**src/rtl/alu_sequencer.sv**
```systemverilog
// alu_sequencer: operands and an opcode are loaded from switches by
// pressing buttons, then the operation is executed and registered.
//
// Ports:
//   clock      - system clock, all state on rising edge
//   reset      - asynchronous active-low reset
//   i_SWs      - switch data (operand, or opcode in [5:0])
//   i_buttons  - raw buttons: [2]=load A, [1]=load B, [0]=load OP
//   o_led      - registered result
//   o_flags    - registered {negative, overflow, carry, zero}
//   o_valid    - one-cycle pulse when o_led/o_flags update
//   o_err      - sticky invalid-opcode indication (cleared by an A load)
//   o_state    - FSM state: WAIT_A=0, WAIT_B=1, WAIT_OP=2, EXEC=3
//
// Optional feature: define BTN_DEBOUNCE_EN to debounce the synchronized
// buttons for DEB_CYCLES cycles in each direction before a press counts.
module alu_sequencer #(
  parameter int N_BITS     = 8,
  parameter int DEB_CYCLES = 16
) (
  input  logic              clock,
  input  logic              reset,
  input  logic [N_BITS-1:0] i_SWs,
  input  logic [2:0]        i_buttons,
  output logic [N_BITS-1:0] o_led,
  output logic [3:0]        o_flags,
  output logic              o_valid,
  output logic              o_err,
  output logic [1:0]        o_state
);

  localparam logic [1:0] S_WA = 2'd0, S_WB = 2'd1, S_WOP = 2'd2, S_EXEC = 2'd3;
  localparam logic [5:0] OP_ADD = 6'b100000, OP_SUB = 6'b100010,
                         OP_AND = 6'b100100, OP_OR  = 6'b100101,
                         OP_XOR = 6'b100110, OP_NOR = 6'b100111,
                         OP_SRL = 6'b000010, OP_SRA = 6'b000011;
  localparam int          MSB  = N_BITS - 1;
  localparam logic [N_BITS-1:0] LP_W = N_BITS'(N_BITS);

  logic [2:0]        r_sync1, r_sync2;
  logic [2:0]        w_ev;
  logic [1:0]        r_state, w_next;
  logic [N_BITS-1:0] r_a, r_b, r_led;
  logic [5:0]        r_op;
  logic [3:0]        r_flags;
  logic              r_valid, r_err;

  // Two-flop synchronizer
  always_ff @(posedge clock or negedge reset) begin
    if (!reset) begin
      r_sync1 <= '0;
      r_sync2 <= '0;
    end else begin
      r_sync1 <= i_buttons;
      r_sync2 <= r_sync1;
    end
  end

`ifdef BTN_DEBOUNCE_EN
  localparam int CW = $clog2(DEB_CYCLES + 1);
  logic [CW-1:0] r_cnt [3];
  logic [2:0]    r_stable, r_deb_ev;

  // Stable level flips only after DEB_CYCLES consecutive disagreeing
  // samples; a flip to 1 is the press event.
  always_ff @(posedge clock or negedge reset) begin
    if (!reset) begin
      r_stable <= '0;
      r_deb_ev <= '0;
      for (int i = 0; i < 3; i++) r_cnt[i] <= '0;
    end else begin
      for (int i = 0; i < 3; i++) begin
        r_deb_ev[i] <= 1'b0;
        if (r_sync2[i] != r_stable[i]) begin
          if (r_cnt[i] == CW'(DEB_CYCLES - 1)) begin
            r_stable[i] <= r_sync2[i];
            r_deb_ev[i] <= r_sync2[i];
            r_cnt[i]    <= '0;
          end else begin
            r_cnt[i] <= r_cnt[i] + 1'b1;
          end
        end else begin
          r_cnt[i] <= '0;
        end
      end
    end
  end
  assign w_ev = r_deb_ev;
`else
  logic [2:0] r_prev;
  always_ff @(posedge clock or negedge reset) begin
    if (!reset) r_prev <= '0;
    else        r_prev <= r_sync2;
  end
  assign w_ev = r_sync2 & ~r_prev;
`endif

  // Simultaneous presses are discarded entirely
  logic w_one, w_a, w_b, w_opev, w_op_ok;
  assign w_one  = $onehot(w_ev);
  assign w_a    = w_one & w_ev[2];
  assign w_b    = w_one & w_ev[1];
  assign w_opev = w_one & w_ev[0];

  always_comb begin
    case (i_SWs[5:0])
      OP_ADD, OP_SUB, OP_AND, OP_OR, OP_XOR, OP_NOR, OP_SRL, OP_SRA: w_op_ok = 1'b1;
      default: w_op_ok = 1'b0;
    endcase
  end

  // FSM: state register
  always_ff @(posedge clock or negedge reset) begin
    if (!reset) r_state <= S_WA;
    else        r_state <= w_next;
  end

  // FSM: next state
  always_comb begin
    w_next = r_state;
    case (r_state)
      S_WA:    if (w_a) w_next = S_WB;
      S_WB:    if (w_b) w_next = S_WOP;
      S_WOP:   if (w_a) w_next = S_WB;
               else if (w_opev && w_op_ok) w_next = S_EXEC;
      default: w_next = S_WA;
    endcase
  end

  // FSM: outputs (datapath controls)
  logic w_load_a, w_load_b, w_load_op, w_set_err, w_exec;
  always_comb begin
    w_load_a  = w_a && (r_state != S_EXEC);
    w_load_b  = w_b && (r_state == S_WB);
    w_load_op = w_opev && (r_state == S_WOP) && w_op_ok;
    w_set_err = w_opev && (r_state == S_WOP) && !w_op_ok;
    w_exec    = (r_state == S_EXEC);
  end

  // ALU
  logic [N_BITS:0]   w_sum, w_diff;
  logic [N_BITS-1:0] w_res;
  logic              w_c, w_v;
  assign w_sum  = {1'b0, r_a} + {1'b0, r_b};
  assign w_diff = {1'b0, r_a} - {1'b0, r_b};   // top bit is the borrow

  always_comb begin
    w_res = '0;
    w_c   = 1'b0;
    w_v   = 1'b0;
    case (r_op)
      OP_ADD: begin
        w_res = w_sum[N_BITS-1:0];
        w_c   = w_sum[N_BITS];
        w_v   = (r_a[MSB] == r_b[MSB]) && (w_res[MSB] != r_a[MSB]);
      end
      OP_SUB: begin
        w_res = w_diff[N_BITS-1:0];
        w_c   = w_diff[N_BITS];
        w_v   = (r_a[MSB] != r_b[MSB]) && (w_res[MSB] != r_a[MSB]);
      end
      OP_AND: w_res = r_a & r_b;
      OP_OR:  w_res = r_a | r_b;
      OP_XOR: w_res = r_a ^ r_b;
      OP_NOR: w_res = ~(r_a | r_b);
      OP_SRL: w_res = (r_b >= LP_W) ? '0 : (r_a >> r_b);
      OP_SRA: w_res = (r_b >= LP_W) ? {N_BITS{r_a[MSB]}}
                                    : N_BITS'($signed(r_a) >>> r_b);
      default: w_res = '0;
    endcase
  end

  // Datapath registers
  always_ff @(posedge clock or negedge reset) begin
    if (!reset) begin
      r_a     <= '0;
      r_b     <= '0;
      r_op    <= '0;
      r_led   <= '0;
      r_flags <= '0;
      r_valid <= 1'b0;
      r_err   <= 1'b0;
    end else begin
      r_valid <= w_exec;
      if (w_load_a)  r_a  <= i_SWs;
      if (w_load_b)  r_b  <= i_SWs;
      if (w_load_op) r_op <= i_SWs[5:0];
      if (w_load_a)       r_err <= 1'b0;
      else if (w_set_err) r_err <= 1'b1;
      if (w_exec) begin
        r_led   <= w_res;
        r_flags <= {w_res[MSB], w_v, w_c, (w_res == '0)};
      end
    end
  end

  assign o_led   = r_led;
  assign o_flags = r_flags;
  assign o_valid = r_valid;
  assign o_err   = r_err;
  assign o_state = r_state;

endmodule

```
**config.mk**
```make
export PLATFORM = ihp-sg13g2
export DESIGN_NAME = alu_sequencer
export DESIGN_NICKNAME = d
export VERILOG_FILES = /design/src/rtl/alu_sequencer.sv
export SDC_FILE = /design/constraint.sdc
export NUM_CORES = 1
export LEC_CHECK = 0
export BUFFER_PORTS_ARGS = -buffer_cell sg13g2_buf_4
export CORE_MARGIN = 24
export CORE_UTILIZATION = 62
export CTS_CLUSTER_DIAMETER = 150
export CTS_CLUSTER_SIZE = 4
export DETAILED_ROUTE_END_ITERATION = 12
export PLACE_DENSITY = 0.83
export SLEW_MARGIN = 10
export SYNTH_ARGS = -nofsm -noshare
export SYNTH_HDL_FRONTEND = slang
export SYNTH_SLANG_ARGS = --single-unit
```
**constraint.sdc**
```tcl
create_clock -name clock -period 1.85 [get_ports clock]
set_input_delay 0.37 -clock clock [delete_from_list [all_inputs] [get_ports clock]]
set_output_delay 0.37 -clock clock [all_outputs]
set_load 0.01 [all_outputs]
```
Yosys cells after proc, flatten, opt, wreduce, memory -nomap -nowiden
Cells that the tools add are included.
W data, S select, Z words.
{ "op_classes": {"n_reduce_logical": 14, "n_mux": 13, "eq_ne": 28, "n_addsub": 4, "shifts": 2, "bitwise": 9, "magnitude_cmp": 1} }
{ "ops": {"columns": ["cell", "count"], "rows": [
  ["$eq A6 B6 Y1 const B", 12],
  ["$pmux W8 S8", 1],
  ["$eq A6 B2 Y1 const B", 4],
  ["$mux W8", 2],
  ["$add A8 B8 Y9", 1],
  ["$sub A8 B8 Y9", 1],
  ["$and A8 B8 Y8", 1],
  ["$ge A8 B4 Y1 const B", 1],
  ["$logic_and A1 B1 Y1", 8],
  ["$logic_not A8 Y1", 1],
  ["$mux W2", 4],
  ["$not A8 Y8", 1],
  ["$or A8 B8 Y8", 1],
  ["$reduce_or A8 Y1", 1],
  ["$shr A8 B8 Y8", 1],
  ["$sshr A8 B8 Y8", 1],
  ["$xor A8 B8 Y8", 1],
  ["$ne A2 B2 Y1 const B", 3],
  ["$pmux W2 S3", 1],
  ["$eq A2 B1 Y1 const B", 2],
  ["$eq A2 B2 Y1 const B", 2],
  ["$pmux W1 S2", 2],
  ["$and A1 B1 Y1", 3],
  ["$and A3 B3 Y3", 1],
  ["other kinds (11)", 15]
]} }
{ "totals": {"elab_cells": 82, "in_bits": 13, "regBits": 47} }

Longest topological paths before layout
Gate-level depths: netlist of the first run.
{ "logic_depth": {"depth_word": 10, "ltp_mapped": 11, "ltp_nobuf": 8} }

Least setup slack after synthesis of the first run
No wires, ideal clock.
{ "synth_timing": {"path_type": "register -> register", "startpoint": "reg r_b[6]", "endpoint": "reg r_flags[0] (netlist: o_flags[0])", "path_buffers": 1, "arrival_ps": 1443, "synth_period_minus_slack_ps": 1573, "slack_ps": 277, "stages_incl_launch_ff": 10, "path_cell_list": "dfrbpq_1 -> buf_16 -> nor4_2 -> mux2_1 -> nand4_1 -> nand3b_1 -> nor4_2 -> and4_1 -> nand4_1 -> o21ai_1"} }
{ "synth_between": {"elab_chain_len": 4, "elab_cells_between_ends": 13} }
{ "synth_lines": {"columns": ["item", "line_no", "source"], "rows": [
  ["from (decl)", "43", "logic [N_BITS-1:0] r_a, r_b, r_led;"],
  ["from (signal assigned)", "186", "if (w_load_b) r_b <= i_SWs;"],
  ["$ge A8 B4 Y1 (tied with other cells)", "166, 167", null],
  ["$mux W8 (tied with other cells)", "167", "OP_SRA: w_res = (r_b >= LP_W) ? {N_BITS{r_a[MSB]}}"],
  ["$pmux W8 S8 *", "151", "case (r_op)"],
  ["$logic_not A8 Y1 *", "192", "r_flags <= {w_res[MSB], w_v, w_c, (w_res == '0)};"],
  ["to (signal assigned)", "192", null],
  ["to (decl)", "45", "logic [3:0] r_flags;"]
]} }
Every way passes the cells marked *; elsewhere a longest branch is shown, timed or not.
A chain may end at the register's enable or synchronous reset.

Worst setup path after layout of the first run
{ "layout_timing": {"startpoint": "reg r_b[1]", "endpoint": "reg r_flags[0] (netlist: o_flags[0])"} }
The elaborated chain is that of the path after synthesis.

==> impl_metrics.yaml, run 1 <==
power_and_ir_drop:
  p_total_mw: 4.34
  clockPowerShare: 0.089
  internal-power_mw: 2.75
  netSwitchingPower_mw: 1.58
  combPwrFrac: 0.491
  power.density_mw_per_mm2: 589
  ir_drop_mv: 17.2
  p_leak_nw: 246
  pwr-share-seq: 0.420
  switching_share: 0.365
grt:
  grt_max_degree: 9
  overflow: 0
  antenna_found_initial: 0
  grt_pass1_wl_um: 22500
  grt_pass1_vias: 3568
  grt.total_usage: 0.0819
worst_setup_path:
  cp-start-kind: "flip-flop"
  startpoint: "r_b[1]"
  r2r_end: "o_flags[0]"
  ff2ff_setup_slack_ps: 110
  worstPathRequired_ps: 1950
  rr_worst_depth: 9
  crit_type: "flip-flop to flip-flop"
  crit_path_max_fanout: 8
  cp-end-kind: "flip-flop"
  r2r_start: "r_b[1]"
  cp-endpoint: "o_flags[0]"
  arrival_ps: 1840
cts:
  cts.htree.levels: 3
  cts_tree: "done"
  clock_path_buffers: 2
  path_clk_slew_ps: 40
  cts_made_buffers: 9
  hold_buffers: 0
  root_buffer: "buf_4"
  clk_latency_ps: 230
  cts_sinks: 46
final_layout:
  fin_cells: 531
  syn2layout_area_growth_pct: 8.04
  fin_nets: 544
  fin_util: 0.690
  diodes: 0
  layout-drive-gt1-share: 0.109
  fin_area_mm2: 0.00736
min_path:
  min_path_cells: 0
  min_path_type: "flip-flop to flip-flop"
routing:
  wl_metal2_um: 6720
  via_per_inst: 7.15
  drtIter0Drc: 338
  wl_per_cell_um: 26.3
  wirelength_um: 14000
  drc: 0
  num_vias: 3799
  metal4_length_um: 1160
  drtPass1Iterations: 5
  metal3WireLength_um: 6030
  topRoutingLayerUsed: "Metal5"
  ant_nets: 0
synth:
  yosysTopAreaCellShare: 0.331
  ys_seq_area_frac: 0.331
  yosysWarnings: 1
  avgSynthCellArea_um2: 14.3
  synth_nets: 489
  synth_comb_area_leader: "simple AND/OR/NAND/NOR gates"
  synth_ff_type: "dfrbpq_1"
  synth_common_cells: "o21ai_1, dfrbpq_1, nand2_1"
  synthMuxAreaShare: 0.0969
  synth_area_leaders: "dfrbpq_1, mux2_1, o21ai_1"
  synthCells: 476
  synthSimpleGateAreaFrac: 0.302
  ys_types: 36
  yosysMostFrequentCell: "o21ai_1"
  synth-xor-area-share: 0.0192
  synth_compound_area_frac: 0.162
  synth_seq_cells: 46
  netlist_area_mm2: 0.00682
  synth_top_area_cell: "dfrbpq_1"
floorplanning:
  ioPinCount: 29
  coreArea_mm2: 0.0107
  die_w_um: 153
  tap_cells: 0
  start_util: 0.638
  die_area_mm2: 0.0234
  fp.dieH_um: 153
  rows: 27
sta:
  min_period_over_period: 0.941
  slew-limit-headroom: 0.814
  drv_fanout: 0
  fmax_mhz: 575
  hold_viol: 0
  maxSlewViolCount: 0
  tightestPinTransition_ps: 466
  setup_tns_ps: 0
  finClkSkew_ps: 4.98
  worst_slack_ps: 110
  rsz0062_at_grt: "false"
  finalSetupViolCount: 0
  holdWs_ps: 200
  fin_crit_ps: 1740
place:
  gp_congestion: 0.516
  place_hpwl_um: 11300
  dpl_cell_area_mm2: 0.00718
  port_buffers: 28
  dp_cells: 519
  place_ws_ps: 67.4
flow_run:
  maxCapViolCount: 0
run_status:
  status: "finished, final reports clean"
## cell usage in the layout (no fill, tap or decap), types with 9 or more instances in the layout
cell type,Yosys,routed
nand4_1,11,11
nor2_1,30,29
mux2_1,28,28
nor3_1,28,27
nor2b_1,13,13
buf_1,20,54
nor4_1,10,9
nand3_1,22,22
nand2b_1,19,19
inv_1,18,20
dfrbpq_1,46,45
a21oi_1,25,25
buf_4,7,39
a221oi_1,16,16
nand2_1,37,37
a21o_1,9,9
o21ai_1,51,51
## power by group through the flow
stage	logic [mW]	clock network (mW)	registers, mW
after floorplan	1.72	0	1.74
after global placement	2.01	0	1.82
after detailed placement	2.06	0	1.83
after CTS	2.07	0.396	1.82
after global routing	2.32	0.436	1.85
final	2.13	0.388	1.82
## metal layers
layer / track usage / vias up
Metal3: 0.123 / 215
Metal1: - / 1859
Metal5: 0 / -
Metal4: 0.00116 / 8
Metal2: 0.214 / 1717
## final cells by class
cell class / instances / area, um^2
multi-input cells: 364 / 3970
inverters: 20 / 116
clock inverters: 2 / 10.9
flip-flops and latches: 46 / 2260
fillers: 535 / 3310
clock buffers: 9 / 131
repair buffers: 90 / 882
## how the worst min path moves through the flow
stage | slack (ps) | to | from
floorplan | 180 | r_sync2[0] | r_sync1[0]
global placement | 190 | r_sync2[2] | r_sync1[2]
detailed placement | 190 | r_sync2[0] | r_sync1[0]
CTS | 200 | r_sync2[2] | r_sync1[2]
global route | 200 | r_sync1[1] | i_buttons[1]
finish | 200 | r_sync2[2] | r_sync1[2]
## repair_timing
action,in CTS,in global routing
resized for setup,0,7
endpoints found under the setup margin,0,4
setup buffers,0,1
## sequential cells by signal (all words and copies together) (netlist names)
register,count
r_b,8
r_sync2,3
o_led,8
r_a,8
o_valid,1
r_prev,3
r_op,6
r_sync1,3
o_flags,3
o_err,1
o_state,2
## logic make-up (layout without fill, tap and decap cells)
| family | Yosys count | after routing |
|---|---|---|
| mux | 32 | 32 |
| simple gates | 216 | 216 |
| buf+inv | 66 | 121 |
| xor+xnor | 9 | 9 |
| compound gates | 107 | 107 |
| flops | 46 | 46 |
## worst max-delay path, stage by stage, from the launching register on
cell      delay [ps]
dfrbpq_2         250
buf_1            160
nand3b_1         190
nor2_2           140
nor3_1           100
nor3_2           170
mux2_1           210
nor4_2           150
nand4_1          140
o21ai_1          100
Power figures use the tool's default switching activity.
==> run 2: changes to the inputs <==
--- a/config.mk
+++ b/config.mk
@@ -7,11 +7,11 @@
 export LEC_CHECK = 0
 export BUFFER_PORTS_ARGS = -buffer_cell sg13g2_buf_4
 export CORE_MARGIN = 24
-export CORE_UTILIZATION = 62
+export CORE_UTILIZATION = 55
 export CTS_CLUSTER_DIAMETER = 150
 export CTS_CLUSTER_SIZE = 4
 export DETAILED_ROUTE_END_ITERATION = 12
-export PLACE_DENSITY = 0.83
+export PLACE_DENSITY = 0.75
 export SLEW_MARGIN = 10
 export SYNTH_ARGS = -nofsm -noshare
 export SYNTH_HDL_FRONTEND = slang
==> impl_metrics.yaml, run 2 (same netlist as run 1, synthesis figures left out) <==
final_layout:
  layout-drive-gt1-share: 0.113
  ff_latch_area_mm2: 0.00225
  syn2layout_area_growth_pct: 8.09
  diodes: 0
  multi_input_area_mm2: 0.00396
  fin_nets: 545
  mostFrequentLayoutCells: "o21ai_1, buf_1, dfrbpq_1"
  fin_util: 0.628
  fin_area_mm2: 0.00737
  nFillCells: 627
floorplanning:
  die_area_mm2: 0.0254
  start_util: 0.581
  ioPinCount: 29
  die_w_um: 159
  coreArea_mm2: 0.0117
  rows: 28
  tap_cells: 0
  fp.dieH_um: 159
worst_setup_path:
  critPathBufInv: 1
  rr_worst_depth: 9
  crit_top_cell: "nand4_1"
  cp-start-kind: "flip-flop"
  arrival_ps: 1850
  cp_top_family: "simple AND/OR/NAND/NOR gates"
  crit_type: "flip-flop to flip-flop"
  r2r_start: "r_b[0]"
  worstPathRequired_ps: 1960
  slowest_delay_ps: 220
  crit_path_max_fanout: 8
  ff2ff_setup_slack_ps: 110
  r2r_end: "o_flags[0]"
  crit_chain: "buf_1 -> mux2_1 -> mux4_1 -> nand3_1 -> nand4_1 -> nor4_2 -> and4_1 -> nand4_1 -> o21ai_1"
  cp_slowest_cell: "mux2_1"
  cp-end-kind: "flip-flop"
routing:
  via_per_inst: 7.06
  num_vias: 3756
  wl_per_cell_um: 27.3
  wirelength_um: 14500
  ant_nets: 0
  drtIter0Drc: 404
  drc: 0
  drtPass1Iterations: 5
place:
  place_hpwl_um: 11500
  dpl_cell_area_mm2: 0.00716
  port_buffers: 28
  gp_congestion: 0.489
cts:
  root_buffer: "buf_4"
  cts_tree: "done"
  clk_latency_ps: 230
  cts_sinks: 46
  path_clk_slew_ps: 50
  clock_path_buffers: 2
  cts.htree.levels: 3
  hold_buffers: 0
  cts_made_buffers: 9
run_status:
  status: "finished, final reports clean"
flow_run:
  maxCapViolCount: 0
grt:
  grt_pass1_vias: 3723
  grt_max_degree: 9
  overflow: 0
  antenna_found_initial: 0
  grt_pass1_wl_um: 23300
  grt.total_usage: 0.0773
sta:
  slew-limit-headroom: 0.800
  fmax_mhz: 574
  drv_fanout: 0
  finClkSkew_ps: 6.65
  hold_viol: 0
  setup_tns_ps: 0
  fin_crit_ps: 1740
  finalSetupViolCount: 0
  maxSlewViolCount: 0
  min_period_over_period: 0.942
  tightestPinTransition_ps: 502
power_and_ir_drop:
  p_total_mw: 4.39
  power.density_mw_per_mm2: 596
  p_leak_nw: 309
  ir_drop_mv: 12.7
min_path:
  min_to: "r_sync2[2]"
  min_path_cells: 0
  min_path_type: "flip-flop to flip-flop"
  min_from: "r_sync1[2]"
run 2: worst max path at each step:
stage,from,end,slack (ps),cells after the start
floorplan,r_b[6],o_flags[0],280,9
global placement,r_b[0],o_flags[0],150,9
detailed placement,r_b[0],o_flags[0],50,9
CTS,r_b[0],o_flags[0],40,9
global route,r_a[0],o_led[7],-4,9
finish,r_b[0],o_flags[0],110,9
run 2: timing repair:
action,in CTS,in global routing
hold endpoints to repair,0,0
setup buffers,0,5
endpoints found under the setup margin,0,2
gates resized for setup,0,8
run 2: cell type report:
| cell class | count | share of cell area |
|---|---|---|
| Multi-Input combinational cell | 364 | 0.537 |
| Sequential cell | 46 | 0.306 |
| Timing Repair Buffer | 91 | 0.122 |
| Clock buffer | 9 | 0.0177 |
| Inverter | 20 | 0.0158 |
| Clock inverter | 2 | 0.00148 |
run 2: metal layers:
layer   GRT usage  wire, um  vias up
Metal3      0.123      6500      180
Metal1          -         -     1863
Metal2      0.192      6900     1713
Metal5          0         0        -
Metal4    0.00263      1110        0
run 2: power breakdown:
part | total, mW | switching, mW | internal [mW]
sequential | 1.81 | 0.168 | 1.65
clock | 0.405 | 0.222 | 0.182
combinational | 2.17 | 1.23 | 0.940
run 2: per-stage QoR:
stage | setup WS [ps] | instances | hold WS (ps)
finish | 107 | 532 | 198
global route | -3.97 | 532 | 194
CTS | 36.1 | 527 | 199
detailed placement | 50.8 | 516 | 186
global placement | 147 | 516 | 184
floorplan | 277 | 476 | 184
==> run 3: changes to the inputs <==
--- a/config.mk
+++ b/config.mk
@@ -6,7 +6,7 @@
 export NUM_CORES = 1
 export LEC_CHECK = 0
 export BUFFER_PORTS_ARGS = -buffer_cell sg13g2_buf_4
-export CORE_MARGIN = 24
+export CORE_MARGIN = 20
 export CORE_UTILIZATION = 55
 export CTS_CLUSTER_DIAMETER = 150
 export CTS_CLUSTER_SIZE = 4
==> impl_metrics.yaml, run 3 (same netlist as run 1, synthesis figures left out) <==
place:
  place_hpwl_um: 11200
  dpl_cell_area_mm2: 0.00721
  port_buffers: 28
  gp_congestion: 0.499
min_path:
  min_path_cells: 0
  min_to: "r_sync2[2]"
  min_path_type: "flip-flop to flip-flop"
  min_from: "r_sync1[2]"
routing:
  via_per_inst: 6.91
  wirelength_um: 14000
  wl_metal2_um: 6810
  drtPass1Iterations: 4
  drtIter0Drc: 282
  metal4_length_um: 878
  drc: 0
  metal3WireLength_um: 6320
  wl_per_cell_um: 25.9
  ant_nets: 0
  num_vias: 3741
worst_setup_path:
  slowest_delay_ps: 210
  cp-start-kind: "flip-flop"
  critPathBufInv: 3
  cp-end-kind: "flip-flop"
  cp_slowest_cell: "dfrbpq_1"
  arrival_ps: 1830
  crit_chain: "buf_2 -> buf_2 -> mux2_1 -> a221oi_1 -> buf_2 -> nor2_2 -> nor4_2 -> and4_1 -> nand4_1 -> o21ai_1"
  crit_type: "flip-flop to flip-flop"
  crit_path_max_fanout: 8
  r2r_end: "o_flags[0]"
  worstPathRequired_ps: 1960
  cp_top_family: "simple AND/OR/NAND/NOR gates"
  r2r_start: "r_b[0]"
  crit_top_cell: "buf_2"
  rr_worst_depth: 10
  ff2ff_setup_slack_ps: 120
floorplanning:
  die_area_mm2: 0.0229
  start_util: 0.581
  coreArea_mm2: 0.0117
  rows: 28
  fp.dieH_um: 151
  die_w_um: 151
  tap_cells: 0
  ioPinCount: 29
final_layout:
  diodes: 0
  fin_area_mm2: 0.00743
  syn2layout_area_growth_pct: 9.02
  nFillCells: 622
  mostFrequentLayoutCells: "buf_1, o21ai_1, dfrbpq_1"
  ff_latch_area_mm2: 0.00225
  layout-drive-gt1-share: 0.115
  multi_input_area_mm2: 0.00396
  final_common_cell: "buf_1"
  fin_nets: 554
cts:
  root_buffer: "buf_4"
  clock_path_buffers: 2
  clk_latency_ps: 240
  cts_sinks: 46
  cts_made_buffers: 9
  path_clk_slew_ps: 50
  cts.htree.levels: 3
  cts_tree: "done"
  hold_buffers: 0
power_and_ir_drop:
  ir_drop_mv: 6.17
  pwr-share-seq: 0.411
  clockPowerShare: 0.091
  switching_share: 0.366
  p_leak_nw: 306
  internal-power_mw: 2.78
  combPwrFrac: 0.498
  power.density_mw_per_mm2: 590
  netSwitchingPower_mw: 1.61
grt:
  grt.total_usage: 0.0836
  antenna_found_initial: 0
  grt_max_degree: 9
  grt_pass1_vias: 3641
  overflow: 0
  grt_pass1_wl_um: 22800
sta:
  slew-limit-headroom: 0.794
  rsz0062_at_grt: "false"
  tightestPinTransition_ps: 517
  maxSlewViolCount: 0
  setup_tns_ps: 0
  min_period_over_period: 0.933
  finalSetupViolCount: 0
  fin_crit_ps: 1730
  hold_viol: 0
  drv_fanout: 0
  fmax_mhz: 580
  finClkSkew_ps: 8.61
run_status:
  status: "finished, final reports clean"
flow_run:
  maxCapViolCount: 0
run 3: power groups by stage:
stage / registers [mW] / clock network [mW] / logic (mW)
5_1_grt: 1.83 / 0.442 / 2.39
3_3_place_gp: 1.81 / 0 / 2.04
3_5_place_dp: 1.82 / 0 / 2.08
2_1_floorplan: 1.74 / 0 / 1.72
6_report: 1.80 / 0.398 / 2.18
4_1_cts: 1.80 / 0.408 / 2.09
run 3: how the worst max path moves through the flow:
stage / cells after the start / startpoint / end
floorplan: 9 / r_b[6] / o_flags[0]
CTS: 9 / r_b[0] / o_flags[0]
finish: 10 / r_b[0] / o_flags[0]
global route: 10 / r_b[1] / o_flags[0]
detailed placement: 9 / r_b[0] / o_flags[0]
global placement: 9 / r_b[0] / o_flags[0]
run 3: layout make-up:
type | count | area share
multi-input combinational | 364 | 0.533
sequential | 46 | 0.303
timing repair buffer | 100 | 0.129
clock buffer | 9 | 0.0176
inverter | 20 | 0.0156
clock inverter | 2 | 0.00146
run 3: metal layers:
layer / GRT usage / share of wire / up-vias
Metal2: 0.210 / 0.49 / 1695
Metal3: 0.133 / 0.45 / 155
Metal5: 0 / 0.00093 / -
Metal1: - / - / 1885
Metal4: 0.000790 / 0.063 / 6
run 3: metrics by stage:
step,hold WS (ps),std cells,power [mW],utilization,setup slack (ps)
after floorplan,184,476,3.47,-,277
after global placement,186,523,3.85,0.614,107
after detailed placement,186,523,3.90,0.614,86.0
after CTS,199,534,4.30,0.626,70.1
after global routing,185,541,4.65,0.633,7.87
final,198,541,4.39,0.633,125
run 3: what timing repair did:
item,4_1_cts,5_1_grt
setup buffers,0,7
endpoints found under the setup margin,0,1
gates resized for setup,0,7
